## config.mk

```make
export PLATFORM = asap7
export DESIGN_NAME = wb_pattern_slave
export DESIGN_NICKNAME = d
export VERILOG_FILES = /design/src/rtl/wb_pkg.sv /design/src/rtl/wb_burst_adr_gen.sv /design/src/rtl/wb_pattern_slave.sv
export SDC_FILE = /design/constraint.sdc
export NUM_CORES = 1
export LEC_CHECK = 0
export ABC_AREA = 1
export ABC_CLOCK_PERIOD_IN_PS = 719
export BUFFER_PORTS_ARGS = -buffer_cell BUFx2_ASAP7_75t_R
export CAP_MARGIN = 5
export CORE_MARGIN = 1.5
export CORE_UTILIZATION = 35
export CORNER = TC
export DETAILED_ROUTE_END_ITERATION = 7
export PLACE_DENSITY = 0.65
export SLEW_MARGIN = 40
export SYNTH_ARGS = -nofsm -noshare
export SYNTH_HDL_FRONTEND = slang
export SYNTH_SLANG_ARGS = --single-unit
```

## constraint.sdc

```tcl
# times in ps, capacitances in fF
create_clock -name wb_clk -period 719 [get_ports wb_clk]
set_input_delay 35.95 -clock wb_clk [delete_from_list [all_inputs] [get_ports wb_clk]]
set_output_delay 35.95 -clock wb_clk [all_outputs]
set_load 3 [all_outputs]
```

## src/rtl/wb_pkg.sv

```systemverilog
// Shared Wishbone definitions for the pattern responder and its burst address generator.
// Contents: CTI/BTE encodings, responder FSM state type, address-derived pattern function.
package wb_pkg;

  // Cycle type identifiers
  localparam logic [2:0] CLASSIC = 3'b000;
  localparam logic [2:0] CONST   = 3'b001;
  localparam logic [2:0] INCR    = 3'b010;
  localparam logic [2:0] EOB     = 3'b111;

  // Burst type extensions
  localparam logic [1:0] LINEAR = 2'b00;
  localparam logic [1:0] WRAP4  = 2'b01;
  localparam logic [1:0] WRAP8  = 2'b10;
  localparam logic [1:0] WRAP16 = 2'b11;

  typedef enum logic [2:0] {
    StIdle,
    StWait,
    StClassic,
    StBurst,
    StErr
  } wb_state_e;

  // Word-aligned address xor seed; byte offset bits never affect the pattern.
  function automatic logic [31:0] pat(input logic [31:0] adr, input logic [31:0] seed);
    return {adr[31:2], 2'b00} ^ seed;
  endfunction

endpackage

```

## src/rtl/wb_burst_adr_gen.sv

```systemverilog
// Combinational Wishbone incrementing-burst next-address generator.
// Ports:
//   adr_i  current byte address of the beat
//   bte_i  burst type extension (linear, wrap-4/8/16)
//   adr_o  byte address of the following beat
module wb_burst_adr_gen
  import wb_pkg::*;
(
  input  logic [31:0] adr_i,
  input  logic [1:0]  bte_i,
  output logic [31:0] adr_o
);

  logic [31:0] inc;
  logic [31:0] wrap_mask;

  always_comb begin
    inc = adr_i + 32'd4;
    case (bte_i)
      WRAP4:   wrap_mask = 32'h0000_000F;
      WRAP8:   wrap_mask = 32'h0000_001F;
      WRAP16:  wrap_mask = 32'h0000_003F;
      default: wrap_mask = 32'hFFFF_FFFF;
    endcase
    // Bits outside the wrap block keep their value; bits inside take the incremented value.
    adr_o = (adr_i & ~wrap_mask) | (inc & wrap_mask);
  end

endmodule

```

## src/rtl/wb_pattern_slave.sv

```systemverilog
// Wishbone B3 pattern responder: reads return pat(addr), writes are compared against it.
// Handles classic cycles and incrementing bursts (linear, wrap-4/8/16) with registered
// feedback: ack is registered, and a beat completes on the edge where ack is high while the
// master still drives cyc&stb.
// Ports: wb_clk/wb_rst (sync, active high), Wishbone slave inputs wb_*_i, responses
// wb_dat_o/wb_ack_o/wb_err_o/wb_rty_o, status beat_count, mismatch_count,
// first_mismatch_adr, addr_seq_err.
// Optional feature: define WB_PATTERN_SLAVE_STALL_EN to drop ack for one cycle after every
// STALL_PERIOD completed burst beats.
module wb_pattern_slave
  import wb_pkg::*;
#(
  parameter logic [31:0] BASE_ADDR    = 32'h0000_0000,
  parameter int unsigned ADDR_WIDTH   = 16,
  parameter int unsigned WAIT_CYCLES  = 0,
  parameter logic [31:0] SEED         = 32'hA5A5_0000,
  parameter int unsigned STALL_PERIOD = 4
) (
  input  logic        wb_clk,
  input  logic        wb_rst,
  input  logic        wb_cyc_i,
  input  logic        wb_stb_i,
  input  logic        wb_we_i,
  input  logic [31:0] wb_adr_i,
  input  logic [31:0] wb_dat_i,
  input  logic [2:0]  wb_cti_i,
  input  logic [1:0]  wb_bte_i,
  input  logic [3:0]  wb_sel_i,
  output logic [31:0] wb_dat_o,
  output logic        wb_ack_o,
  output logic        wb_err_o,
  output logic        wb_rty_o,
  output logic [31:0] beat_count,
  output logic [15:0] mismatch_count,
  output logic [31:0] first_mismatch_adr,
  output logic        addr_seq_err
);

  localparam logic [3:0] WaitLast = (WAIT_CYCLES > 0) ? 4'(WAIT_CYCLES - 1) : 4'd0;

  wb_state_e   state_q;
  logic        ack_q, err_q, seq_err_q, first_q, burst_q;
  logic [31:0] dat_q, adr_q, beat_cnt_q, first_mm_q;
  logic [15:0] mm_cnt_q;
  logic [1:0]  bte_q;
  logic [3:0]  wait_cnt_q;

  logic        req, in_win, beat_done, wr_bad, seq_bad;
  logic [31:0] off, lane_mask, adr_nxt;

  wb_burst_adr_gen u_adr_gen (
    .adr_i (adr_q),
    .bte_i (bte_q),
    .adr_o (adr_nxt)
  );

  always_comb begin
    req       = wb_cyc_i & wb_stb_i;
    off       = wb_adr_i - BASE_ADDR;
    in_win    = (off >> ADDR_WIDTH) == 32'd0;
    beat_done = ack_q & req;
    lane_mask = {{8{wb_sel_i[3]}}, {8{wb_sel_i[2]}}, {8{wb_sel_i[1]}}, {8{wb_sel_i[0]}}};
    wr_bad    = wb_we_i & (|((wb_dat_i ^ pat(adr_q, SEED)) & lane_mask));
    seq_bad   = (state_q == StBurst) & ~first_q & (wb_adr_i != adr_q);
  end

`ifdef WB_PATTERN_SLAVE_STALL_EN
  logic [7:0] stall_cnt_q;
`else
  logic [7:0] unused_stall_period;
  assign unused_stall_period = STALL_PERIOD[7:0];
`endif

  always_ff @(posedge wb_clk) begin
    if (wb_rst) begin
      state_q    <= StIdle;
      ack_q      <= 1'b0;
      err_q      <= 1'b0;
      seq_err_q  <= 1'b0;
      first_q    <= 1'b0;
      burst_q    <= 1'b0;
      dat_q      <= '0;
      adr_q      <= '0;
      beat_cnt_q <= '0;
      first_mm_q <= '0;
      mm_cnt_q   <= '0;
      bte_q      <= '0;
      wait_cnt_q <= '0;
`ifdef WB_PATTERN_SLAVE_STALL_EN
      stall_cnt_q <= '0;
`endif
    end else begin
      // Bookkeeping for a completed beat, independent of the state transition below.
      if (beat_done) begin
        beat_cnt_q <= beat_cnt_q + 32'd1;
        if (wr_bad) begin
          if (mm_cnt_q != 16'hFFFF) mm_cnt_q <= mm_cnt_q + 16'd1;
          if (mm_cnt_q == 16'd0) first_mm_q <= adr_q;
        end
        if (seq_bad) seq_err_q <= 1'b1;
      end

      case (state_q)
        StIdle: begin
          if (req) begin
            adr_q      <= wb_adr_i;
            bte_q      <= wb_bte_i;
            burst_q    <= (wb_cti_i == INCR);
            first_q    <= 1'b1;
            wait_cnt_q <= '0;
`ifdef WB_PATTERN_SLAVE_STALL_EN
            stall_cnt_q <= '0;
`endif
            if (!in_win) begin
              err_q   <= 1'b1;
              state_q <= StErr;
            end else if (WAIT_CYCLES > 0) begin
              state_q <= StWait;
            end else begin
              ack_q   <= 1'b1;
              dat_q   <= pat(wb_adr_i, SEED);
              state_q <= (wb_cti_i == INCR) ? StBurst : StClassic;
            end
          end
        end
        StWait: begin
          if (!wb_cyc_i) begin
            state_q <= StIdle;
          end else if (wait_cnt_q == WaitLast) begin
            ack_q   <= 1'b1;
            dat_q   <= pat(adr_q, SEED);
            state_q <= burst_q ? StBurst : StClassic;
          end else begin
            wait_cnt_q <= wait_cnt_q + 4'd1;
          end
        end
        StClassic: begin
          ack_q   <= 1'b0;
          dat_q   <= '0;
          state_q <= StIdle;
        end
        StBurst: begin
          if (ack_q) begin
            if (!req || wb_cti_i == EOB) begin
              ack_q   <= 1'b0;
              dat_q   <= '0;
              state_q <= StIdle;
            end else begin
              first_q <= 1'b0;
              adr_q   <= adr_nxt;
              dat_q   <= pat(adr_nxt, SEED);
`ifdef WB_PATTERN_SLAVE_STALL_EN
              // Address already points at the next beat; it is held through the stall cycle.
              if (stall_cnt_q == 8'(STALL_PERIOD - 1)) begin
                ack_q       <= 1'b0;
                stall_cnt_q <= '0;
              end else begin
                stall_cnt_q <= stall_cnt_q + 8'd1;
              end
`endif
            end
          end else begin
`ifdef WB_PATTERN_SLAVE_STALL_EN
            ack_q   <= req;
            state_q <= req ? StBurst : StIdle;
            if (!req) dat_q <= '0;
`else
            state_q <= StIdle;
`endif
          end
        end
        StErr: begin
          err_q   <= 1'b0;
          state_q <= StIdle;
        end
        default: state_q <= StIdle;
      endcase
    end
  end

  assign wb_dat_o           = dat_q;
  assign wb_ack_o           = ack_q;
  assign wb_err_o           = err_q;
  assign wb_rty_o           = 1'b0;
  assign beat_count         = beat_cnt_q;
  assign mismatch_count     = mm_cnt_q;
  assign first_mismatch_adr = first_mm_q;
  assign addr_seq_err       = seq_err_q;

endmodule

```

Word-level counts from Yosys, hierarchy flattened --
Cells that the tools add are included.
Word-level totals: bits in registers 158, word-level logic and storage cells 113, bits of input ports 78, output and inout bits 116
Operators by class: bitwise operators 15, muxes and demuxes 39, eq/ne operators 21, reduce and logical (&&, ||, !) cells 21, add/subtract/negate cells 4
Operators by type and width (count):
- 32-bit 2-to-1 mux | 9
- 32-bit case mux with 4 select lines | 1
- 32-bit bitwise AND | 3
- 32-bit case mux with 3 select lines | 1
- 32-bit case mux with 2 select lines | 1
- 32-bit by 1-bit adder with 32-bit output (second input constant) | 1
- 32-bit by 3-bit adder with 32-bit output (second input constant) | 1
- 32-bit logical NOT | 1
- 32-bit != test | 1
- 32-bit NOT | 1
- 32-bit bitwise OR | 1
- 32-bit OR reduction | 1
- 32-bit bitwise XOR | 1
- 8-bit NOT | 3
- 3-bit 2-to-1 mux | 6
- 16-bit by 1-bit adder with 16-bit output (second input constant) | 1
- 16-bit logical NOT | 1
- 16-bit != test (second input constant) | 1
- 2-bit != test (second input constant) | 8
- 1-bit 2-to-1 mux | 13
- 4-bit 2-to-1 mux | 3
- 3-bit AND reduction | 4
- 3-bit by 2-bit == test with 1-bit output (second input constant) | 3
- 3-bit case mux with 3 select lines | 1
- 22 further kinds | 33

Depth between registers and ports, before layout --
Gate-level depths: netlist of run 1.
word-level depth 9, depth in mapped cells 12

By module --
Synthesis of run 1 repeated with hierarchy kept, for this count alone.
Unflattened totals: cell total of the unflattened synthesis 1408, area total of the unflattened synthesis 162.086 um^2
Modules (own cells, without submodules):
- wb_pattern_slave | seq. area each 45.490 um^2, area each 147.010 um^2, cells each 1265, instances 1
- wb_burst_adr_gen | seq. area each 0.000 um^2, area each 15.076 um^2, cells each 143, instances 1

Worst setup path before layout of run 1 --
Ideal clock, no wire load.
path kind flip-flop to flip-flop, start reg ack_q, in the netlist wb_ack_o, end reg beat_cnt_q[21], in the netlist beat_count[21], path slack 391.1 ps, buffers on the path 0, arrival 307.8 ps, library setup time 20.2 ps, cell stages (with the launch flop) 12, path through DFFHQNx1 > INVx4 > NAND3x2 > NOR2x2 > NAND3x2 > NOR3x2 > NAND2x2 > INVx2 > NAND2x2 > INVx2 > AO21x1 > NOR2x2
Between the ends: cells in the longest elaborated chain, start to end 1
Ends and longest elaborated chain:
- start, declared | RTL line wb_pattern_slave.sv:42 | logic ack_q, err_q, seq_err_q, first_q, burst_q;
- start signal, assigned | RTL line wb_pattern_slave.sv:77 | ack_q <= 1'b0;
- start signal, assigned | RTL line wb_pattern_slave.sv:120 | ack_q <= 1'b1;
- start signal, assigned | RTL line wb_pattern_slave.sv:130 | ack_q <= 1'b1;
- 1-bit bitwise AND | RTL line wb_pattern_slave.sv:61 | beat_done = ack_q & req;
- end signal, assigned | RTL line wb_pattern_slave.sv:95 | beat_cnt_q <= beat_cnt_q + 32'd1;
- end, declared | RTL line wb_pattern_slave.sv:43 | logic [31:0] dat_q, adr_q, beat_cnt_q, first_mm_q;
No other way between the ends. A chain may end at the register's enable or synchronous reset.

Final worst setup path of run 1 --
start reg state_q[2], end reg adr_q[10]
Between the ends: cells in the longest elaborated chain, start to end 3, elaborated cells between the ends (all ways) 8
Ends and longest elaborated chain:
- start, declared | RTL line wb_pattern_slave.sv:41 | wb_state_e state_q;
- start signal, assigned | RTL line wb_pattern_slave.sv:76 | state_q <= StIdle;
- start signal, assigned | RTL line wb_pattern_slave.sv:116 | state_q <= StErr;
- start signal, assigned | RTL line wb_pattern_slave.sv:118 | state_q <= StWait;
- 3-bit by 2-bit == test with 1-bit output or 3-bit logical NOT (tied branches) | RTL line wb_pattern_slave.sv:103 | case (state_q)
- 2-bit != test (no line) or 2-bit nonzero test (tied branches)
- 4-bit AND reduction (no line)
- end signal, assigned | RTL line wb_pattern_slave.sv:106 | adr_q <= wb_adr_i;
- end signal, assigned | RTL line wb_pattern_slave.sv:150 | adr_q <= adr_nxt;
- end, declared | RTL line wb_pattern_slave.sv:43
Several ways; a longest one is shown, not always the timed one.

==> impl_metrics.py, run 1 <==
metrics = {
    "pwr": {
        "pwr_density_cell_nw_per_um2": 3693,
        "power_frac_seq_pct": 39.4,
        "p_clk_share_pct": 47.9,
        "p_leak_nw": 170.3,
        "p_switching_mw": 0.1759,
        "pwr-share-comb_pct": 12.6,
        "fin_total_pwr_mw": 0.6956,
        "irDropWorstVdd_mv": 3.448,
        "sw_frac_of_total_pct": 25.28,
        "p_int_mw": 0.5196,
    },
    "layout": {
        "post-route-util_pct": 40.89,
        "regArea_um2": 45.49,
        "n_fill_cell": 2283,
        "area_growth_pct": 14.81,
        "drive_gt1_share_pct": 30.32,
        "nets": 1615,
        "diodes": 0,
        "multiInputGateArea_um2": 102.5,
    },
    "placement": {
        "io_buffers": 190,
        "place_congestion": 0.6103,
        "dp_hpwl_mm": 3.508,
    },
    "sta": {
        "grt_setup_unrepaired": "false",
        "tightest_slew_ps": 176.8,
        "worst_hold_slack_ps": 4.693,
        "hold_violations": 0,
        "period_share_pct": 76.93,
        "tns_ps": 0,
        "setup_viol": 0,
        "finClkSkew_ps": 7.646,
        "max_freq_ghz": 1.808,
        "relSlewSlack_pct": 44.74,
        "fin_crit_ps": 553.1,
        "slew_viol_final": 0,
    },
    "clock_tree": {
        "cts_buffers": 17,
        "cts_root_buf": "BUFx8",
        "clkLatencyLatePin_ps": 82,
        "path_clk_slew_ps": 15,
        "cts_tree": "done",
        "cts.sinks": 156,
        "cts_buffer_depth": 2,
        "h-tree-depth": 4,
    },
    "drt": {
        "ant_nets": 0,
        "routed_via_density": 7.378,
        "routed_wl_mm": 4.493,
        "drt_iter0_markers": 206,
        "wl_per_cell_um": 2.631,
        "drc_errors": 0,
        "first_pass_iters": 4,
        "num_vias": 12602,
    },
    "floorplanning": {
        "die_w_um": 24.65,
        "start_util_pct": 35.61,
        "core_region_area_um2": 460.7,
        "die_y_um": 24.65,
        "dieArea_um2": 607.7,
        "row_count": 79,
        "io_pins": 194,
    },
    "critical_path": {
        "cpPeakStageDelay_ps": 108,
        "path_common_cell": "NOR2x2",
        "ff2ff_path_depth": 7,
        "r2r-start": "state_q[2]$_SDFFE_PP0P_",
        "crit_chain": "AND3x1, NAND2x2, NOR2x2, NOR2x2, INVx1, AND2x2, OA21x2",
        "crit_fanout": 39,
        "regToRegSetupSlack_ps": 166,
        "worstReg2RegEnd": "adr_q[10]$_SDFFE_PP0P_",
        "crit_arrival_ps": 625,
        "worstSetupPathType": "register to register",
        "required_ps": 790,
        "startpoint_type": "register",
        "crit_path_top_delay_cell": "DFFHQNx1",
        "end_kind": "register",
        "crit_family": "simple AND/OR/NAND/NOR gates",
        "path_buf_inv": 1,
    },
    "global_route": {
        "grt_pass1_wl_mm": 6.570,
        "grt_pass1_vias": 11266,
        "overflow": 0,
        "grt_usage_pct": 8.640,
        "grt_max_degree": 78,
    },
    "logic_synthesis": {
        "yosysSeqAreaShare_pct": 27.73,
        "synth_cell_types": 42,
        "async_reset_ff_share_pct": 0,
        "yosysTopAreaCell": "DFFHQNx1",
        "synth_cells": 1366,
        "syn_area_um2": 164.1,
        "synth_flop_cell": "DFFHQNx1",
        "synth_area_leaders": "DFFHQNx1, AOI21x1, OAI21x1, NOR2x1, NAND2x1",
        "avgSynthCellArea_um2": 0.1201,
        "synth_top_area_share_pct": 27.73,
        "yosys_warnings": 1,
        "synth_seq_cells": 156,
    },
    "min_path": {
        "holdPathEnd": "adr_q[27]$_SDFFE_PP0P_",
        "hold_path_depth": 4,
        "min_from": "wb_adr_i[27]",
        "hold_class": "input port to register",
    },
    "outcome": {
        "status": "finished, final reports clean",
    },
    "run": {
        "drv_cap": 0,
    },
}
-- through the flow --
stage	std cells	worst slack, ps	cell area (um^2)
after floorplan	1368	391.1	164.2
after global placement	1643	190.2	177.0
after detailed placement	1647	182.3	177.7
after CTS	1701	174.6	187.0
after global routing	1708	157.8	188.4
final	1708	165.9	188.4
-- layout by cell type (no fill, tap or decap), drive strengths merged, types with 28 or more instances in the layout --
| cell type | Yosys | layout |
|---|---|---|
| XNOR2 | 33 | 33 |
| DFFHQN | 156 | 156 |
| OAI21 | 107 | 107 |
| OA21 | 48 | 48 |
| BUF | 79 | 255 |
| AO32 | 28 | 28 |
| NAND3 | 57 | 57 |
| XOR2 | 39 | 39 |
| INV | 216 | 222 |
| AO21 | 42 | 42 |
| AOI21 | 114 | 114 |
| NOR2 | 128 | 128 |
| AND3 | 65 | 65 |
| NAND2 | 117 | 117 |
| AND2 | 44 | 44 |
-- what timing repair did --
action,in CTS,in global routing
setup buffers,0,0
gates resized for setup,0,0
hold buffers,22,3
endpoints found under the hold margin,21,12
-- worst max-delay path by stage --
stage / start / end / slack [ps] / cells past startpoint
floorplan: wb_ack_o$_SDFFE_PP0P_ / beat_count[21]$_SDFFE_PP0P_ / 391 / 11
global placement: state_q[2]$_SDFFE_PP0P_ / adr_q[5]$_SDFFE_PP0P_ / 190 / 7
detailed placement: state_q[2]$_SDFFE_PP0P_ / adr_q[6]$_SDFFE_PP0P_ / 182 / 7
CTS: state_q[2]$_SDFFE_PP0P_ / adr_q[10]$_SDFFE_PP0P_ / 175 / 7
global route: state_q[2]$_SDFFE_PP0P_ / adr_q[10]$_SDFFE_PP0P_ / 158 / 7
finish: state_q[2]$_SDFFE_PP0P_ / adr_q[10]$_SDFFE_PP0P_ / 166 / 7
-- power by group through the flow --
stage | clock network, mW | logic [mW] | registers, mW
after floorplan | 0 | 0.0689 | 0.277
after global placement | 0 | 0.0835 | 0.281
after detailed placement | 0 | 0.0840 | 0.281
after CTS | 0.336 | 0.0863 | 0.274
after global routing | 0.344 | 0.0918 | 0.274
final | 0.333 | 0.0880 | 0.274
-- routing by layer --
metal,up-vias,global-route usage [%],wire (um)
M1,4817,-,-
M2,6837,19.89,1699
M3,815,16.82,2121
M4,127,3.124,505
M5,4,2.384,165
M6,2,0,0
M7,-,0,0
-- flip-flops by register name (all words and copies together) (netlist names), 2 cells and up --
name                cells
first_mismatch_adr     32
beat_count             32
mismatch_count         16
state_q                 3
adr_q                  32
wait_cnt_q              4
wb_dat_o               30
bte_q                   2
-- area by class of cell --
type | count | area share, %
multi-input cells | 914 | 54.43
flip-flops and latches | 156 | 24.15
repair buffers | 229 | 9.628
inverters | 216 | 5.193
clock buffers | 26 | 3.831
well taps | 158 | 2.446
clock inverters | 6 | 0.2477
tie cells | 3 | 0.06966
-- synthesized netlist by cell type (13+ instances only) --
cell / n
OA21x2: 48
AO32x1: 28
OR3x1: 13
BUFx2: 54
BUFx3: 21
AOI22x1: 14
NAND2x1: 110
INVx1: 202
AOI21x1: 114
AO21x1: 42
XNOR2x2: 27
NOR3x1: 14
XOR2x2: 39
NOR2x1: 120
AND2x2: 43
AND3x1: 64
DFFHQNx1: 156
NAND3x1: 54
OAI21x1: 107
-- worst min-delay path: cells and delay by family --
family | cells | cell delay [ps]
compound gates | 2 | 24
buf+inv | 2 | 38
-- kinds of logic after synthesis --
family | count (synthesis) | synth area share [%]
AOI/OAI and AO/OA | 375 | 26.05
xor gates and xnor gates | 72 | 7.091
buffers and inverters | 295 | 9.749
DFF | 156 | 27.73
other | 1 | 0.02666
and+or+nand+nor | 467 | 29.36
(Power assumes the default switching activity.)
==> run 2, diff against run 1 <==
- ABC_AREA: 1 -> 0
- ABC_CLOCK_PERIOD_IN_PS: 719 -> 550
- PLACE_DENSITY: 0.65 -> 0.66
- clock period: 719 -> 550 ps (I/O delays scaled with it)
==> impl_metrics.py, run 2 <==
metrics = {
    "clock_tree": {
        "cts_tree": "done",
        "postCtsSetupRepairBufs": 0,
        "h-tree-depth": 4,
        "cts_root_buf": "BUFx4",
        "path_clk_slew_ps": 17,
        "cts.sinks": 156,
        "cts_buffers": 17,
        "cts_buffer_depth": 2,
        "clkLatencyLatePin_ps": 90,
    },
    "logic_synthesis": {
        "yosysSeqAreaShare_pct": 31.85,
        "synth_cells": 1133,
        "yosysMostFrequentCell": "INVx1",
        "yosysTopAreaCell": "DFFHQNx1",
        "synth_seq_cells": 156,
        "synth_area_leaders": "DFFHQNx1, AOI211x1, INVx1, XNOR2x2, XOR2x2",
        "synth_cell_types": 39,
        "synthTopCellsByCount": "INVx1, DFFHQNx1, BUFx2, AND3x1, NAND2x1",
        "async_reset_ff_share_pct": 0,
        "synth_top_area_share_pct": 31.85,
        "yosys_warnings": 1,
        "syn_area_um2": 142.8,
        "avgSynthCellArea_um2": 0.1261,
        "synth_flop_cell": "DFFHQNx1",
    },
    "floorplanning": {
        "start_util_pct": 35.49,
        "io_pins": 194,
        "row_count": 74,
        "core_region_area_um2": 402.4,
        "dieArea_um2": 538.2,
        "die_y_um": 23.20,
        "die_w_um": 23.20,
    },
    "critical_path": {
        "crit_path_top_delay_cell": "DFFHQNx1",
        "path_buf_inv": 1,
        "worstSetupPathType": "register to register",
        "startpoint_type": "register",
        "crit_fanout": 32,
        "end_kind": "register",
        "crit_chain": "XNOR2x2, OR5x1, OA21x2, OR4x1, NAND3x2, AOI211x1, BUFx2",
        "cpPeakStageDelay_ps": 88,
        "crit_arrival_ps": 520,
        "crit_family": "simple AND/OR/NAND/NOR gates",
        "required_ps": 633,
    },
    "sta": {
        "fin_crit_ps": 437.6,
        "max_freq_ghz": 2.285,
        "finClkSkew_ps": 6.977,
        "tns_ps": 0,
        "slew_viol_final": 0,
        "setup_viol": 0,
        "hold_violations": 0,
        "tightest_slew_ps": 185.9,
        "grt_setup_unrepaired": "false",
        "relSlewSlack_pct": 41.91,
        "period_share_pct": 79.55,
        "worst_hold_slack_ps": 5.325,
    },
    "run": {
        "drv_cap": 0,
    },
    "layout": {
        "final_area_um2": 165.5,
        "nets": 1401,
        "final_cell_mix": "BUFx2, INVx1, DFFHQNx1",
        "diodes": 0,
        "area_growth_pct": 15.85,
        "layout_commonest_cell": "BUFx2",
        "post-route-util_pct": 41.12,
        "drive_gt1_share_pct": 40.57,
    },
    "drt": {
        "first_pass_iters": 4,
        "routed_wl_mm": 4.069,
        "num_vias": 11571,
        "ant_nets": 0,
        "route.top_layer_used": "M5",
        "drt_iter0_markers": 296,
        "drc_errors": 0,
        "route.m3.wl_mm": 1.862,
        "wl_per_cell_um": 2.742,
        "m4_length_um": 539,
        "routed_via_density": 7.797,
        "drt-m2-wl_mm": 1.513,
    },
    "pwr": {
        "irDropWorstVdd_mv": 1.779,
        "pwr_density_cell_nw_per_um2": 4875,
        "p_leak_nw": 155.4,
    },
    "outcome": {
        "status": "finished, final reports clean",
    },
    "global_route": {
        "grt_usage_pct": 8.880,
        "grt_max_degree": 59,
        "grt_pass1_vias": 10474,
        "overflow": 0,
        "grt_pass1_wl_mm": 5.952,
    },
    "placement": {
        "dp_hpwl_mm": 3.074,
        "io_buffers": 190,
        "placed_cell_area_um2": 154.7,
        "place_congestion": 0.5678,
    },
    "min_path": {
        "hold_class": "input port to register",
    },
}
## run 2: cell count changes in the layout (fill, tap and decap cells not counted), moves of 28 or more
cell,previous run,this run
BUFx2,215,251
AND4x1,12,51
NAND3x1,54,3
OA211x2,8,36
OAI21x1,107,12
NOR2x1,120,19
NAND2x1,110,56
AOI21x1,114,16
OR4x1,8,41
OR3x1,13,41
AOI211x1,4,42
INVx1,199,158
## run 2: metal layers
layer | vias to the layer above | GRT usage [%]
M1 | 4353 | -
M2 | 6177 | 20.61
M3 | 906 | 16.87
M4 | 135 | 3.611
M5 | 0 | 2.411
M6 | 0 | 0
M7 | - | 0
## run 2: metrics by stage
| step | power (mW) | instances | setup slack, ps |
|---|---|---|---|
| 3_3_place_gp | 0.4581 | 1388 | 135.1 |
| 4_1_cts | 0.8080 | 1479 | 118.0 |
| 6_report | 0.8067 | 1484 | 112.4 |
| 3_5_place_dp | 0.4585 | 1391 | 130.9 |
| 2_1_floorplan | 0.4367 | 1135 | 200.6 |
| 5_1_grt | 0.8231 | 1484 | 102.0 |
## run 2: final timing paths
path | to | slack, ps | startpoint | cells past startpoint
hold reg to reg | addr_seq_err$_SDFFE_PP0P_ | 56 | addr_seq_err$_SDFFE_PP0P_ | 1
hold / removal | wb_dat_o[25]$_SDFFE_PP0P_ | 5 | wb_adr_i[25] | 5
setup / recovery | first_mismatch_adr[25]$_SDFFE_PP0P_ | 112 | adr_q[6]$_SDFFE_PP0P_ | 7
setup reg to reg | first_mismatch_adr[25]$_SDFFE_PP0P_ | 112 | adr_q[6]$_SDFFE_PP0P_ | 7
## run 2: final cells by class
class | instances | area, um^2
fillers | 1965 | 237.0
flip-flops and latches | 156 | 45.49
inverters | 159 | 6.969
clock inverters | 7 | 0.9331
well taps | 148 | 4.316
clock buffers | 25 | 5.263
tie cells | 3 | 0.1312
multi-input cells | 717 | 82.26
repair buffers | 269 | 20.11
## run 2: cells by family (layout without fill, tap and decap cells)
family	count (synthesis)	count (layout)	synth area share, %
buf+inv	259	460	10.52
other cells	1	3	0.03062
simple gates	358	358	23.91
xor+xnor	92	92	10.39
flops	156	156	31.85
compound gates	267	267	23.30
## run 2: repair_timing
action                     CTS  global route
setup endpoints to repair    0             0
resized for setup            0             0
hold buffers                56             3
hold endpoints to repair    56             3
## run 2: where the power goes
part	internal, mW	switching (mW)
combinational	0.0515	0.0463
clock	0.207	0.145
sequential	0.345	0.0121
total	0.603	0.203
## run 2: tightest hold or removal path, delay by kind of cell
family | cells | cell delay [ps]
buffers and inverters | 2 | 38
AO/OA/AOI/OAI | 3 | 42
